File: src/rtl/wm_cycle_ctrl.sv
// wm_cycle_ctrl: washing-machine cycle sequencer.
//
// Holds the front-panel configuration (water level, temperature, rinse
// count). On start it runs FILL_W -> WASH -> DRAIN_W -> (FILL_R -> RINSE ->
// DRAIN_R) x rinse count -> DRY -> DONE -> IDLE on a 1 s tick made by a
// TICK_DIV prescaler.
//
// Ports:
//   clk, rstn                 clock, asynchronous active-low reset
//   btn_start/water/temp/repeat  debounced single-cycle button pulses
//   red_led_*                 phase / valve / repeat indicators
//   green_led_*               one-hot config display
//   valve_hot, valve_cold, motor_on, drain_on   actuator enables
//   busy, done                sequencer status
//   sec_left                  seconds remaining in the current phase
//   rinse_left                rinse passes remaining, current pass included
//
// Optional build macro: WM_PAUSE_EN. When defined, btn_start while running
// (not in DONE) toggles a pause that freezes timing and drops all actuators.
// When undefined, btn_start while running is ignored.
//
// All LED/actuator/status outputs are registered; their register inputs are
// decoded from the next state and next config so they appear the cycle after
// the causing edge, exactly as a decode of the state register would.

module wm_cycle_ctrl #(
  parameter int unsigned TICK_DIV   = 125000000,
  parameter int unsigned FILL_SEC_L = 2,
  parameter int unsigned FILL_SEC_M = 3,
  parameter int unsigned FILL_SEC_H = 4,
  parameter int unsigned WASH_SEC   = 10,
  parameter int unsigned RINSE_SEC  = 6,
  parameter int unsigned DRAIN_SEC  = 2,
  parameter int unsigned DRY_SEC    = 8,
  parameter int unsigned DONE_SEC   = 3
) (
  input  logic       clk,
  input  logic       rstn,
  input  logic       btn_start,
  input  logic       btn_water,
  input  logic       btn_temp,
  input  logic       btn_repeat,
  output logic       red_led_wash,
  output logic       red_led_rinse,
  output logic       red_led_dry,
  output logic       red_led_repeat,
  output logic       red_led_water_height,
  output logic       red_led_hot_cold,
  output logic       green_led_water_high,
  output logic       green_led_water_mid,
  output logic       green_led_water_low,
  output logic       green_led_hot_only,
  output logic       green_led_cold_only,
  output logic       green_led_hot_cold,
  output logic       valve_hot,
  output logic       valve_cold,
  output logic       motor_on,
  output logic       drain_on,
  output logic       busy,
  output logic       done,
  output logic [7:0] sec_left,
  output logic [1:0] rinse_left
);

  localparam int unsigned PW = (TICK_DIV > 1) ? $clog2(TICK_DIV) : 1;
  localparam logic [PW-1:0] TICK_LAST = PW'(TICK_DIV - 1);

  localparam logic [1:0] LVL_LOW  = 2'd0;
  localparam logic [1:0] LVL_MID  = 2'd1;
  localparam logic [1:0] LVL_HIGH = 2'd2;
  localparam logic [1:0] TMP_HOT  = 2'd0;
  localparam logic [1:0] TMP_COLD = 2'd1;
  localparam logic [1:0] TMP_BOTH = 2'd2;

  typedef enum logic [3:0] {
    S_IDLE    = 4'd0,
    S_FILL_W  = 4'd1,
    S_WASH    = 4'd2,
    S_DRAIN_W = 4'd3,
    S_FILL_R  = 4'd4,
    S_RINSE   = 4'd5,
    S_DRAIN_R = 4'd6,
    S_DRY     = 4'd7,
    S_DONE    = 4'd8
  } state_t;

  typedef struct packed {
    logic led_wash;
    logic led_rinse;
    logic led_dry;
    logic led_repeat;
    logic led_water_height;
    logic led_hot_cold;
    logic g_water_high;
    logic g_water_mid;
    logic g_water_low;
    logic g_hot_only;
    logic g_cold_only;
    logic g_hot_cold;
    logic v_hot;
    logic v_cold;
    logic motor;
    logic drain;
    logic busy;
    logic done;
  } out_t;

  state_t        state, state_nx;
  logic [1:0]    water, water_nx;
  logic [1:0]    temp, temp_nx;
  logic [1:0]    rpt, rpt_nx;
  logic [1:0]    run_temp, run_temp_nx;   // temperature latched at start
  logic [7:0]    fill_sec, fill_nx;       // fill length latched at start
  logic [PW-1:0] presc, presc_nx;
  logic [7:0]    sec_nx;
  logic [1:0]    rinse_nx;
  logic          tick;
  logic          run;
  out_t          out_d, out_q;

`ifdef WM_PAUSE_EN
  logic paused, paused_nx;
  logic pause_tog;
  assign pause_tog = btn_start && (state != S_IDLE) && (state != S_DONE);
  assign run       = !paused && !pause_tog;
`else
  assign run = 1'b1;
`endif

  assign tick = (presc == TICK_LAST);

  // Wrapping step through [lo..hi].
  function automatic logic [1:0] step3(input logic [1:0] v, input logic [1:0] lo,
                                       input logic [1:0] hi);
    return (v == hi) ? lo : v + 2'd1;
  endfunction

  function automatic logic [7:0] fill_len(input logic [1:0] lvl);
    case (lvl)
      LVL_LOW:  return 8'(FILL_SEC_L);
      LVL_HIGH: return 8'(FILL_SEC_H);
      default:  return 8'(FILL_SEC_M);
    endcase
  endfunction

  // State and datapath registers.
  always_ff @(posedge clk or negedge rstn) begin
    if (!rstn) begin
      state      <= S_IDLE;
      water      <= LVL_MID;
      temp       <= TMP_BOTH;
      rpt        <= 2'd1;
      run_temp   <= TMP_BOTH;
      fill_sec   <= 8'd0;
      presc      <= '0;
      sec_left   <= 8'd0;
      rinse_left <= 2'd0;
`ifdef WM_PAUSE_EN
      paused     <= 1'b0;
`endif
    end else begin
      state      <= state_nx;
      water      <= water_nx;
      temp       <= temp_nx;
      rpt        <= rpt_nx;
      run_temp   <= run_temp_nx;
      fill_sec   <= fill_nx;
      presc      <= presc_nx;
      sec_left   <= sec_nx;
      rinse_left <= rinse_nx;
`ifdef WM_PAUSE_EN
      paused     <= paused_nx;
`endif
    end
  end

  // Output registers.
  always_ff @(posedge clk or negedge rstn) begin
    if (!rstn) begin
      out_q             <= '0;
      out_q.g_water_mid <= 1'b1;
      out_q.g_hot_cold  <= 1'b1;
    end else begin
      out_q <= out_d;
    end
  end

  // Next-state, config and phase timing.
  always_comb begin : next_state
    state_nx    = state;
    water_nx    = water;
    temp_nx     = temp;
    rpt_nx      = rpt;
    run_temp_nx = run_temp;
    fill_nx     = fill_sec;
    presc_nx    = presc;
    sec_nx      = sec_left;
    rinse_nx    = rinse_left;
`ifdef WM_PAUSE_EN
    paused_nx   = paused ^ pause_tog;
`endif
    if (state == S_IDLE) begin
      if (btn_water)  water_nx = step3(water, LVL_LOW, LVL_HIGH);
      if (btn_temp)   temp_nx  = step3(temp, TMP_HOT, TMP_BOTH);
      if (btn_repeat) rpt_nx   = step3(rpt, 2'd1, 2'd3);
      // Start uses the config as it was before this edge.
      if (btn_start) begin
        state_nx    = S_FILL_W;
        presc_nx    = '0;
        sec_nx      = fill_len(water);
        fill_nx     = fill_len(water);
        rinse_nx    = rpt;
        run_temp_nx = temp;
      end
    end else if (run) begin
      presc_nx = tick ? '0 : presc + PW'(1);
      if (tick) begin
        if (sec_left != 8'd1) begin
          sec_nx = sec_left - 8'd1;
        end else begin
          case (state)
            S_FILL_W:  begin state_nx = S_WASH;    sec_nx = 8'(WASH_SEC);  end
            S_WASH:    begin state_nx = S_DRAIN_W; sec_nx = 8'(DRAIN_SEC); end
            S_DRAIN_W: begin state_nx = S_FILL_R;  sec_nx = fill_sec;      end
            S_FILL_R:  begin state_nx = S_RINSE;   sec_nx = 8'(RINSE_SEC); end
            S_RINSE:   begin state_nx = S_DRAIN_R; sec_nx = 8'(DRAIN_SEC); end
            S_DRAIN_R: begin
              if (rinse_left > 2'd1) begin
                state_nx = S_FILL_R;
                sec_nx   = fill_sec;
                rinse_nx = rinse_left - 2'd1;
              end else begin
                state_nx = S_DRY;
                sec_nx   = 8'(DRY_SEC);
              end
            end
            S_DRY:     begin state_nx = S_DONE;    sec_nx = 8'(DONE_SEC);  end
            S_DONE: begin
              state_nx  = S_IDLE;
              sec_nx    = 8'd0;
              presc_nx  = '0;
`ifdef WM_PAUSE_EN
              paused_nx = 1'b0;
`endif
            end
            default:   begin state_nx = S_IDLE;    sec_nx = 8'd0;          end
          endcase
        end
      end
    end
  end

  // Output decode from next state and next config.
  always_comb begin : out_decode
    out_d = '0;
    case (state_nx)
      S_FILL_W: begin
        out_d.v_hot    = (run_temp_nx != TMP_COLD);
        out_d.v_cold   = (run_temp_nx != TMP_HOT);
        out_d.led_wash = 1'b1;
      end
      S_WASH:    begin out_d.motor  = 1'b1; out_d.led_wash  = 1'b1; end
      S_DRAIN_W: begin out_d.drain  = 1'b1; out_d.led_wash  = 1'b1; end
      S_FILL_R:  begin out_d.v_cold = 1'b1; out_d.led_rinse = 1'b1; end
      S_RINSE:   begin out_d.motor  = 1'b1; out_d.led_rinse = 1'b1; end
      S_DRAIN_R: begin out_d.drain  = 1'b1; out_d.led_rinse = 1'b1; end
      S_DRY: begin
        out_d.motor   = 1'b1;
        out_d.drain   = 1'b1;
        out_d.led_dry = 1'b1;
      end
      S_DONE: begin
        out_d.led_wash  = 1'b1;
        out_d.led_rinse = 1'b1;
        out_d.led_dry   = 1'b1;
        out_d.done      = 1'b1;
      end
      default: ;
    endcase
`ifdef WM_PAUSE_EN
    // Paused: actuators off, phase LEDs untouched.
    if (paused_nx) begin
      out_d.v_hot  = 1'b0;
      out_d.v_cold = 1'b0;
      out_d.motor  = 1'b0;
      out_d.drain  = 1'b0;
    end
`endif
    out_d.led_water_height = out_d.v_hot | out_d.v_cold;
    out_d.led_hot_cold     = out_d.v_hot;
    out_d.busy             = (state_nx != S_IDLE);
    out_d.led_repeat       = (rpt_nx != 2'd1);
    out_d.g_water_high     = (water_nx == LVL_HIGH);
    out_d.g_water_mid      = (water_nx == LVL_MID);
    out_d.g_water_low      = (water_nx == LVL_LOW);
    out_d.g_hot_only       = (temp_nx == TMP_HOT);
    out_d.g_cold_only      = (temp_nx == TMP_COLD);
    out_d.g_hot_cold       = (temp_nx == TMP_BOTH);
  end

  assign red_led_wash         = out_q.led_wash;
  assign red_led_rinse        = out_q.led_rinse;
  assign red_led_dry          = out_q.led_dry;
  assign red_led_repeat       = out_q.led_repeat;
  assign red_led_water_height = out_q.led_water_height;
  assign red_led_hot_cold     = out_q.led_hot_cold;
  assign green_led_water_high = out_q.g_water_high;
  assign green_led_water_mid  = out_q.g_water_mid;
  assign green_led_water_low  = out_q.g_water_low;
  assign green_led_hot_only   = out_q.g_hot_only;
  assign green_led_cold_only  = out_q.g_cold_only;
  assign green_led_hot_cold   = out_q.g_hot_cold;
  assign valve_hot            = out_q.v_hot;
  assign valve_cold           = out_q.v_cold;
  assign motor_on             = out_q.motor;
  assign drain_on             = out_q.drain;
  assign busy                 = out_q.busy;
  assign done                 = out_q.done;

endmodule

File: config.mk
export PLATFORM = ihp-sg13g2
export DESIGN_NAME = wm_cycle_ctrl
export DESIGN_NICKNAME = d
export VERILOG_FILES = /design/src/rtl/wm_cycle_ctrl.sv
export SDC_FILE = /design/constraint.sdc
export NUM_CORES = 1
export LEC_CHECK = 0
export CORE_MARGIN = 20
export CORE_UTILIZATION = 40
export DETAILED_ROUTE_END_ITERATION = 10
export DONT_BUFFER_PORTS = 1
export SYNTH_ARGS = -nofsm -noshare
export SYNTH_HDL_FRONTEND = slang
export SYNTH_SLANG_ARGS = --single-unit
File: constraint.sdc
create_clock -name clk -period 1.9 [get_ports clk]
set_clock_uncertainty 0.15 [all_clocks]
set_input_delay 0.285 -clock clk [delete_from_list [all_inputs] [get_ports clk]]
set_output_delay 0.285 -clock clk [all_outputs]
set_load 0.05 [all_outputs]
# Yosys cells after proc, flatten, opt, wreduce, memory -nomap -nowiden
# Cells that the tools add are included.
# op_classes
n_reduce_logical,18
n_bitwise,1
mux,44
order_cmp,1
eq_ne,29
add_sub_neg,6
# ops
operator,n
two-way mux 27 bit,6
case mux 8 bit (6 select lines),1
two-way mux 8 bit,5
two-way mux 2 bit,18
"equality test 4 x 3 -> 1 bit, second input constant",8
case mux 4 bit (7 select lines),1
"adder 27 x 1 -> 27 bit, second input constant",1
"equality test 27 bit, second input constant",1
"equality test 4 x 2 -> 1 bit, second input constant",4
two-way mux 4 bit,4
"equality test 2 bit, second input constant",5
"equality test 4 x 1 -> 1 bit, second input constant",2
"equality test 4 bit, second input constant",2
"inequality test 8 x 1 -> 1 bit, second input constant",1
nonzero test 2 bit,4
OR reduction 4 bit,2
"subtractor 8 x 1 -> 8 bit, second input constant",1
two-way mux 1 bit,7
"adder 2 x 1 -> 2 bit, second input constant",3
logical NOT 2 bit,3
case mux 3 bit (2 select lines),1
OR reduction 3 bit,2
AND reduction 5 bit,1
"equality test 2 x 1 -> 1 bit, second input constant",2
other kinds (10),14
# totals
word_cells,125
output_inout_bits,28
reg_bits,74
inputBits,6

# Depth between registers and ports, before layout
# Gate-level depths: netlist of the first run.
# depth
depth_word,9
ltp_mapped,10
mapped_depth_nobuf,8

# Worst setup path before layout of the first run
# OpenSTA, ideal clock, no wires.
# synth_timing
path_type,reg-to-reg
start,register sec_left[3]
end,register rinse_left[0]
t_arrival_ps,1378
setup_time_ps,118
setup_slack_ps,254
stages_incl_launch_ff,8
synth_period_minus_slack_ps,1646
path_buffers,0
path_cell_list,dfrbpq_1 -> or4_1 -> or4_1 -> nor2_1 -> nand3_1 -> o21ai_1 -> or2_1 -> and3_1
# synth_via
elab_chain_cells,3
# synth_rtl
item,line,rtl
start: declaration,61,"output logic [7:0] sec_left,"
start signal: assignment,169,sec_left <= sec_nx;
inequality test 8 x 1 -> 1 bit,218,if (sec_left != 8'd1) begin
inequality test 2 bit (no line),--,
AND reduction 5 bit (no line),--,
end signal: assignment,170,rinse_left <= rinse_nx;
end: declaration,62,output logic [1:0] rinse_left
# Every way passes these cells.
# A chain may end at the register's enable or synchronous reset.

# Worst setup path after layout of the first run
# layout_timing
start,register presc[2]
end,register rinse_left[0]
# layout_via
elab_chain_cells,3
# layout_rtl
item,line,rtl
start: declaration,114,"logic [PW-1:0] presc, presc_nx;"
start signal: assignment,168,presc <= presc_nx;
equality test 27 bit,130,assign tick = (presc == TICK_LAST);
nonzero test 2 bit (no line),--,
AND reduction 5 bit (no line),--,
# Every way passes these cells.

==> results of run 1 <==
[cell usage in the layout (no fill, tap or decap), drive strengths merged, types with 4 or more instances in the layout]
master and n:
nand3b 5, a21o 11, nor2 24, dlygate4sd3 4
buf 54, and3 8, nor4 10, dfrbpq 69
nor3 12, and4 5, nand3 24, nand2b 10
or2 10, nand2 46, a21oi 24, and2 7
nor2b 7, inv 32, a22oi 4, o21ai 61
[sequential cells by signal (all words and copies together), names as in the netlist, 2 cells and up]
name	cells
temp	2
presc	27
water	2
sec_left	8
rinse_left	2
rpt	2
fill_sec	3
run_temp	2
state	4
[per-layer routing]
metal	wire [um]	share of wire, %	track usage (%)	vias to the layer above
Metal1	-	-	-	1526
Metal2	6110	55	14.0	1358
Metal3	4800	43	8.58	63
Metal4	246	2.2	0	0
Metal5	0	0	0	-
[worst min-delay path by stage]
stage / start / endpoint / slack [ps]
2_1_floorplan: presc[16] / presc[16] / 120
3_3_place_gp: presc[16] / presc[16] / 130
3_5_place_dp: presc[16] / presc[16] / 140
4_1_cts: rstn / red_led_water_height / -90
5_1_grt: btn_temp / green_led_cold_only / 10
6_report: btn_start / rinse_left[1] / 6
[power breakdown]
part	switching [mW]	total (mW)	internal, mW
Clock	0.427	1.08	0.651
Sequential	0.305	2.65	2.35
Combinational	0.350	0.568	0.218
Total	1.08	4.30	3.22
[kinds of logic after synthesis]
group / after synthesis / share of synthesized area [%]
DFF: 69 / 52.7
xor gates and xnor gates: 4 / 0.906
muxes: 3 / 0.849
AOI/OAI and AO/OA: 103 / 15.8
buffers and inverters: 36 / 3.99
and+or+nand+nor: 177 / 25.7
[layout make-up]
cell class                 instances  share of cell area, %
clock buffer                      17                   5.47
clock inverter                    11                  0.835
inverter                          21                   1.70
multi-input combinational        287                   38.7
sequential                        69                   47.2
timing repair buffer              41                   6.10
[timing repair]
action | in CTS | in global routing
hold endpoints to repair | 73 | 40
setup buffers | 0 | 0
resized for setup | 0 | 1
hold buffers | 3 | 3
endpoints found under the setup margin | 0 | 1
[critical path: stages (launching register included)]
cell             delay, ps
sg13g2_dfrbpq_1        230
sg13g2_and4_1          220
sg13g2_and3_2          190
sg13g2_and4_2          250
sg13g2_buf_2           140
sg13g2_nand3_1          90
sg13g2_o21ai_1         200
sg13g2_nand3_1         120
sg13g2_and3_1          110
[metrics by stage]
step / power, mW / setup WS [ps] / utilization, %
floorplan: 3.05 / 254 / -
global placement: 3.19 / 170 / 42.9
detailed placement: 3.21 / 91.9 / 42.9
CTS: 4.31 / 83.4 / 46.2
global route: 4.47 / 2.33 / 46.9
finish: 4.30 / 91.6 / 46.9
==> impl_results.html, run 1 <==
<table>
<tr><th>Metric</th><th>Value</th></tr>
<tr><th colspan="2">Hold path</th></tr>
<tr><td>Path category of the worst min-delay check</td><td>primary input to flip-flop</td></tr>
<tr><td>Worst hold path stage count</td><td>2</td></tr>
<tr><th colspan="2">Placement</th></tr>
<tr><td>Routability-driven placement congestion ratio</td><td>0.491</td></tr>
<tr><td>Total cell area at the placement stage</td><td>0.00656 mm^2</td></tr>
<tr><td>Input/output buffers</td><td>0</td></tr>
<tr><td>Inst Count DP</td><td>412</td></tr>
<tr><td>Half-perimeter wire length of the detailed placement result</td><td>7860 um</td></tr>
<tr><th colspan="2">Global routing</th></tr>
<tr><td>Initial antenna violation count</td><td>0</td></tr>
<tr><td>Vias in the first global route</td><td>2876</td></tr>
<tr><td>Wire length of the first global-routing pass</td><td>17800 um</td></tr>
<tr><td>Pin count of the biggest net entering global routing</td><td>70</td></tr>
<tr><td>Aggregate global routing overflow</td><td>0</td></tr>
<tr><td>Global routing usage summed across all routing layers</td><td>5.49%</td></tr>
<tr><th colspan="2">STA</th></tr>
<tr><td>Setup total negative slack</td><td>0 ps</td></tr>
<tr><td>Final number of setup-violating endpoints</td><td>0</td></tr>
<tr><td>Post-route minimum period</td><td>1810 ps</td></tr>
<tr><td>RSZ-0062 raised after global routing</td><td>no</td></tr>
<tr><td>F_max</td><td>553 MHz</td></tr>
<tr><td>Final cycle utilization of the critical path</td><td>95.2%</td></tr>
<tr><td>Number of pins exceeding their max-slew limit in the final report</td><td>0</td></tr>
<tr><td>Worst-case hold slack</td><td>6.20 ps</td></tr>
<tr><td>Measured slew at the worst slew-check pin</td><td>434 ps</td></tr>
<tr><td>Worst max-slew margin expressed relative to the limit</td><td>82.7%</td></tr>
<tr><td>Max-fanout violation count</td><td>3</td></tr>
<tr><td>Hold violation count in the final report</td><td>0</td></tr>
<tr><th colspan="2">Critical path</th></tr>
<tr><td>Worst Path Max Fanout</td><td>8</td></tr>
<tr><td>FF-to-FF End</td><td>rinse_left[0]</td></tr>
<tr><td>Setup crit end</td><td>rinse_left[0]</td></tr>
<tr><td>FF-to-FF path depth</td><td>8</td></tr>
<tr><td>Worst reg-to-reg setup slack</td><td>90 ps</td></tr>
<tr><td>Critical path class</td><td>flip-flop to flip-flop</td></tr>
<tr><td>Type of origin of the critical path</td><td>flip-flop</td></tr>
<tr><td>CP arrival</td><td>1880 ps</td></tr>
<tr><td>Critical path origin</td><td>presc[2]</td></tr>
<tr><td>Start of the worst register-to-register path</td><td>presc[2]</td></tr>
<tr><td>Data required time of the critical path</td><td>1970 ps</td></tr>
<tr><td>Critical Path End Type</td><td>flip-flop</td></tr>
<tr><th colspan="2">Yosys</th></tr>
<tr><td>Largest area contributor in the netlist</td><td>sg13g2_dfrbpq_1</td></tr>
<tr><td>Cell area after technology mapping</td><td>0.00641 mm^2</td></tr>
<tr><td>Library cell with the highest instance count after synthesis</td><td>sg13g2_dfrbpq_1</td></tr>
<tr><td>Dominant cells by area after synthesis</td><td>sg13g2_dfrbpq_1, sg13g2_o21ai_1, sg13g2_nand2_1, sg13g2_nand3_1, sg13g2_a21oi_1</td></tr>
<tr><td>Post-Synthesis Net Count</td><td>398</td></tr>
<tr><td>Most frequently used flop master after synthesis</td><td>sg13g2_dfrbpq_1</td></tr>
<tr><td>Number of unique standard cell types used by synthesis</td><td>38</td></tr>
<tr><td>Mean Syn Cell Area</td><td>16.4 um^2</td></tr>
<tr><td>Synth Instances</td><td>392</td></tr>
<tr><td>Yosys reg bits</td><td>69</td></tr>
<tr><td>Area share of the largest cell type after synthesis</td><td>52.7%</td></tr>
<tr><td>Yosys synthesis warning count</td><td>1</td></tr>
<tr><td>Most frequent cells after synthesis</td><td>sg13g2_dfrbpq_1, sg13g2_o21ai_1, sg13g2_nand2_1, sg13g2_nand3_1, sg13g2_nor2_1</td></tr>
<tr><td>Seq/Total Area, Yosys</td><td>52.7%</td></tr>
<tr><th colspan="2">Route</th></tr>
<tr><td>DR iter-0 viols</td><td>151</td></tr>
<tr><td>Post-route antenna net violation count</td><td>0</td></tr>
<tr><td>Detailed-route via count</td><td>2947</td></tr>
<tr><td>Number of optimization iterations in the first detailed-route pass</td><td>4</td></tr>
<tr><td>Final WL</td><td>11200 um</td></tr>
<tr><td>Post-detailed-route wirelength per cell</td><td>25.0 um</td></tr>
<tr><td>Vias per std cell</td><td>6.61</td></tr>
<tr><td>Drt drc</td><td>0</td></tr>
<tr><th colspan="2">Floorplanning</th></tr>
<tr><td>IO Count</td><td>34</td></tr>
<tr><td>Area of the core</td><td>0.0153 mm^2</td></tr>
<tr><td>Initial standard-cell utilization of the core</td><td>42.0%</td></tr>
<tr><td>Die Wd</td><td>167 um</td></tr>
<tr><td>Vertical extent of the die</td><td>167 um</td></tr>
<tr><td>Cell row count</td><td>32</td></tr>
<tr><td>DIE AREA</td><td>0.0278 mm^2</td></tr>
<tr><td>Tap Count</td><td>0</td></tr>
<tr><th colspan="2">Cells and area</th></tr>
<tr><td>Filler Cell Count</td><td>876</td></tr>
<tr><td>Fraction of layout instances using a drive strength above 1</td><td>8.07%</td></tr>
<tr><td>Sequential cell area</td><td>0.00338 mm^2</td></tr>
<tr><td>Combined area of the multi-input logic cells</td><td>0.00278 mm^2</td></tr>
<tr><td>Design Area, Final</td><td>0.00717 mm^2</td></tr>
<tr><td>Layout overhead on the synthesized area</td><td>11.8%</td></tr>
<tr><td>Final instance count without filler cells</td><td>446</td></tr>
<tr><td>Count of inserted antenna diode cells</td><td>0</td></tr>
<tr><td>Layout net count</td><td>443</td></tr>
<tr><th colspan="2">Clock tree</th></tr>
<tr><td>Largest buffer count on any clock path</td><td>2</td></tr>
<tr><td>TritonCTS clock tree</td><td>built</td></tr>
<tr><td>Number of H-tree levels</td><td>4</td></tr>
<tr><td>TritonCTS Buffers</td><td>17</td></tr>
<tr><td>Post-CTS clock slew at the launch and capture registers of the worst setup and hold paths</td><td>30 ps</td></tr>
<tr><td>Clk root buf</td><td>sg13g2_buf_4</td></tr>
<tr><td>Clock Latency Late Sink</td><td>330 ps</td></tr>
<tr><td>Clock sink count</td><td>69</td></tr>
<tr><th colspan="2">Job</th></tr>
<tr><td>MaxCap Viol Count</td><td>0</td></tr>
<tr><th colspan="2">Power and ir drop</th></tr>
<tr><td>Leak pwr</td><td>548 nW</td></tr>
<tr><td>Peak supply drop</td><td>10.2 mV</td></tr>
<tr><td>Total power per unit cell area</td><td>600 mW/mm^2</td></tr>
<tr><th colspan="2">Status</th></tr>
<tr><td>Run status</td><td>complete, but fails checks</td></tr>
<tr><td>Violations in the final reports</td><td>max-fanout violations</td></tr>
</table>
(Power assumes the default switching activity.)
==> run 2: changes to the inputs <==
--- a/config.mk
+++ b/config.mk
@@ -9,6 +9,8 @@
 export CORE_UTILIZATION = 40
 export DETAILED_ROUTE_END_ITERATION = 10
 export DONT_BUFFER_PORTS = 1
+export GPL_TIMING_DRIVEN = 0
+export SKIP_CTS_REPAIR_TIMING = 1
 export SYNTH_ARGS = -nofsm -noshare
 export SYNTH_HDL_FRONTEND = slang
 export SYNTH_SLANG_ARGS = --single-unit
==> constraint.sdc (replaced) <==
create_clock -name clk -period 1.9 [get_ports clk]
set_clock_uncertainty 0.15 [all_clocks]
set_input_delay 0.095 -clock clk [delete_from_list [all_inputs] [get_ports clk]]
set_output_delay 0.095 -clock clk [all_outputs]
set_load 0.05 [all_outputs]
==> impl_results.html, run 2 (synthesis results as in run 1) <==
<table>
<tr><th>Metric</th><th>Value</th></tr>
<tr><th colspan="2">Critical path</th></tr>
<tr><td>Critical Path End Type</td><td>flip-flop</td></tr>
<tr><td>Delay of the slowest critical-path stage</td><td>250 ps</td></tr>
<tr><td>Worst reg-to-reg setup slack</td><td>80 ps</td></tr>
<tr><td>Data required time of the critical path</td><td>1970 ps</td></tr>
<tr><td>Critical path buffer and inverter count</td><td>3</td></tr>
<tr><td>Type of origin of the critical path</td><td>flip-flop</td></tr>
<tr><td>Start of the worst register-to-register path</td><td>presc[6]</td></tr>
<tr><td>FF-to-FF path depth</td><td>10</td></tr>
<tr><td>Cell with the biggest individual delay on the critical path</td><td>sg13g2_and4_2</td></tr>
<tr><td>Critical path origin</td><td>presc[6]</td></tr>
<tr><td>CP arrival</td><td>1890 ps</td></tr>
<tr><td>Sequence of cells on the critical path</td><td>or3_1 &gt; nor4_1 &gt; and4_2 &gt; buf_8 &gt; buf_4 &gt; a21oi_1 &gt; a21o_1 &gt; buf_4 &gt; nor4_2 &gt; a21o_1</td></tr>
<tr><td>FF-to-FF End</td><td>red_led_rinse</td></tr>
<tr><td>Kind of cell adding the most delay to the critical path</td><td>simple AND/OR/NAND/NOR gates</td></tr>
<tr><td>Total number of cells along the worst setup path</td><td>10</td></tr>
<tr><td>Critical path class</td><td>flip-flop to flip-flop</td></tr>
<tr><td>Worst Path Max Fanout</td><td>8</td></tr>
<tr><th colspan="2">Cells and area</th></tr>
<tr><td>Final instance count without filler cells</td><td>449</td></tr>
<tr><td>Leading cell types in the layout, fill and taps excluded</td><td>sg13g2_dfrbpq_1, sg13g2_o21ai_1, sg13g2_nand2_1, sg13g2_inv_1, sg13g2_buf_1</td></tr>
<tr><td>Fraction of layout instances using a drive strength above 1</td><td>12.7%</td></tr>
<tr><td>Most common library cell in the layout ignoring fill and taps</td><td>sg13g2_dfrbpq_1</td></tr>
<tr><td>Count of inserted antenna diode cells</td><td>0</td></tr>
<tr><td>Flip-flop count of the largest register, all copies and words added</td><td>27</td></tr>
<tr><td>Layout net count</td><td>446</td></tr>
<tr><td>Largest registers in the final layout</td><td>presc (27), sec_left (8), state (4)</td></tr>
<tr><td>Biggest register</td><td>presc</td></tr>
<tr><td>Filler Cell Count</td><td>900</td></tr>
<tr><td>Layout overhead on the synthesized area</td><td>12.9%</td></tr>
<tr><th colspan="2">STA</th></tr>
<tr><td>Number of pins exceeding their max-slew limit in the final report</td><td>0</td></tr>
<tr><td>F_max</td><td>548 MHz</td></tr>
<tr><td>Hold violation count in the final report</td><td>0</td></tr>
<tr><td>Final number of setup-violating endpoints</td><td>0</td></tr>
<tr><td>Max-fanout violation count</td><td>2</td></tr>
<tr><td>Post-route minimum period</td><td>1820 ps</td></tr>
<tr><td>Worst-case hold slack</td><td>143 ps</td></tr>
<tr><td>RSZ-0062 raised after global routing</td><td>yes</td></tr>
<tr><td>Final cycle utilization of the critical path</td><td>96.0%</td></tr>
<tr><td>Worst max-slew margin expressed relative to the limit</td><td>83.6%</td></tr>
<tr><td>Measured slew at the worst slew-check pin</td><td>412 ps</td></tr>
<tr><th colspan="2">Power and ir drop</th></tr>
<tr><td>Internal Power</td><td>3.22 mW</td></tr>
<tr><td>Switching power total</td><td>1.07 mW</td></tr>
<tr><td>Total power after layout</td><td>4.29 mW</td></tr>
<tr><td>Switching part of the total</td><td>24.9%</td></tr>
<tr><td>Relative contribution of combinational cells to total power</td><td>11.6%</td></tr>
<tr><td>Leak pwr</td><td>538 nW</td></tr>
<tr><td>Share of power burned in the clock network</td><td>24.8%</td></tr>
<tr><td>Sequential share of power</td><td>63.6%</td></tr>
<tr><td>Peak supply drop</td><td>4.83 mV</td></tr>
<tr><td>Total power per unit cell area</td><td>593 mW/mm^2</td></tr>
<tr><th colspan="2">Route</th></tr>
<tr><td>Final WL</td><td>11500 um</td></tr>
<tr><td>Drt drc</td><td>0</td></tr>
<tr><td>Detailed-route via count</td><td>2930</td></tr>
<tr><td>Post-route antenna net violation count</td><td>0</td></tr>
<tr><td>DR iter-0 viols</td><td>157</td></tr>
<tr><td>Metal4 wire length</td><td>315 um</td></tr>
<tr><td>Vias per std cell</td><td>6.53</td></tr>
<tr><td>Post-detailed-route wirelength per cell</td><td>25.6 um</td></tr>
<tr><td>Number of optimization iterations in the first detailed-route pass</td><td>4</td></tr>
<tr><td>Metal2 wire length</td><td>6260 um</td></tr>
<tr><td>Metal3 routed WL</td><td>4930 um</td></tr>
<tr><th colspan="2">Hold path</th></tr>
<tr><td>Path category of the worst min-delay check</td><td>flip-flop to flip-flop</td></tr>
<tr><td>Worst hold path stage count</td><td>1</td></tr>
<tr><td>Hold EP</td><td>presc[16]</td></tr>
<tr><td>Startpoint of the most critical hold path</td><td>presc[16]</td></tr>
<tr><th colspan="2">Clock tree</th></tr>
<tr><td>Clk root buf</td><td>sg13g2_buf_4</td></tr>
<tr><td>TritonCTS Buffers</td><td>17</td></tr>
<tr><td>Post-CTS clock slew at the launch and capture registers of the worst setup and hold paths</td><td>30 ps</td></tr>
<tr><td>Number of H-tree levels</td><td>4</td></tr>
<tr><td>Clock Latency Late Sink</td><td>340 ps</td></tr>
<tr><td>TritonCTS clock tree</td><td>built</td></tr>
<tr><td>Largest buffer count on any clock path</td><td>2</td></tr>
<tr><td>Clock sink count</td><td>69</td></tr>
<tr><th colspan="2">Global routing</th></tr>
<tr><td>Aggregate global routing overflow</td><td>0</td></tr>
<tr><td>Pin count of the biggest net entering global routing</td><td>70</td></tr>
<tr><td>Initial antenna violation count</td><td>0</td></tr>
<tr><td>Global routing usage summed across all routing layers</td><td>5.72%</td></tr>
<tr><td>Wire length of the first global-routing pass</td><td>18200 um</td></tr>
<tr><td>Vias in the first global route</td><td>2812</td></tr>
<tr><th colspan="2">Floorplanning</th></tr>
<tr><td>Area of the core</td><td>0.0153 mm^2</td></tr>
<tr><td>Cell row count</td><td>32</td></tr>
<tr><td>Die Wd</td><td>167 um</td></tr>
<tr><td>IO Count</td><td>34</td></tr>
<tr><td>DIE AREA</td><td>0.0278 mm^2</td></tr>
<tr><td>Vertical extent of the die</td><td>167 um</td></tr>
<tr><td>Initial standard-cell utilization of the core</td><td>42.0%</td></tr>
<tr><td>Tap Count</td><td>0</td></tr>
<tr><th colspan="2">Placement</th></tr>
<tr><td>Routability-driven placement congestion ratio</td><td>0.495</td></tr>
<tr><td>Input/output buffers</td><td>0</td></tr>
<tr><td>Inst Count DP</td><td>406</td></tr>
<tr><td>Half-perimeter wire length of the detailed placement result</td><td>8070 um</td></tr>
<tr><th colspan="2">Job</th></tr>
<tr><td>MaxCap Viol Count</td><td>0</td></tr>
<tr><th colspan="2">Status</th></tr>
<tr><td>Run status</td><td>complete, but fails checks</td></tr>
<tr><td>Violations in the final reports</td><td>max-fanout violations</td></tr>
</table>
-- run 2: changes by cell type in the layout (fill, tap and decap cells not counted) --
cell                  previous run  this run
sg13g2_buf_1                    31        25
sg13g2_buf_8                    17        18
sg13g2_dfrbpq_1                 69        62
sg13g2_and3_2                    1         2
sg13g2_dfrbpq_2                  0         7
sg13g2_buf_4                     2         5
sg13g2_nor2_2                    1         6
sg13g2_buf_2                     2         7
sg13g2_dlygate4sd3_1             4         5
sg13g2_and3_1                    7         6
sg13g2_nor2_1                   23        18
sg13g2_buf_16                    2         1
-- run 2: layout make-up --
type | instances | area (um^2) | share of cell area (%)
clock inverters | 11 | 59.9 | 0.827
inverters | 21 | 122 | 1.68
clock buffers | 17 | 392 | 5.41
plain buffers | 15 | 134 | 1.86
repair buffers | 29 | 343 | 4.74
flip-flops and latches | 69 | 3390 | 46.9
multi-input cells | 287 | 2790 | 38.6
-- run 2: how the worst max path moves through the flow --
stage                         end  slack [ps]
floorplan           rinse_left[0]         250
global placement        presc[26]          20
detailed placement     valve_cold        -220
CTS                    valve_cold        -240
global route           valve_cold         -20
finish              red_led_rinse          80
-- run 2: routing by layer --
| metal | up-vias | global-route usage, % | part of all wire (%) |
|---|---|---|---|
| Metal5 | - | 0 | 0 |
| Metal4 | 0 | 0 | 2.7 |
| Metal3 | 52 | 8.54 | 43 |
| Metal2 | 1343 | 15.1 | 54 |
| Metal1 | 1535 | - | - |
-- run 2: stage by stage --
step | setup TNS [ps] | setup slack, ps | utilization [%] | instance area, um^2
2_1_floorplan | 0 | 254 | - | 6410
3_3_place_gp | 0 | 20.3 | 42.0 | 6410
3_5_place_dp | -2600 | -223 | 42.7 | 6510
4_1_cts | -3110 | -239 | 45.6 | 6970
5_1_grt | -38.6 | -20.3 | 47.4 | 7240
6_report | 0 | 75.5 | 47.4 | 7240
-- run 2: power by group through the flow --
stage	combinational [mW]	sequential (mW)	clock, mW
floorplan	0.374	2.68	0
finish	0.497	2.73	1.06
detailed placement	0.460	2.74	0
CTS	0.460	2.73	1.09
global route	0.563	2.76	1.16
global placement	0.437	2.74	0
-- run 2: worst reg2reg max path, delay by kind of cell, from the launching register on --
family	cells	stage delay, ps
flip-flops	1	220
buffers and inverters	3	290
AND/OR/NAND/NOR	4	720
AO/OA/AOI/OAI	3	310
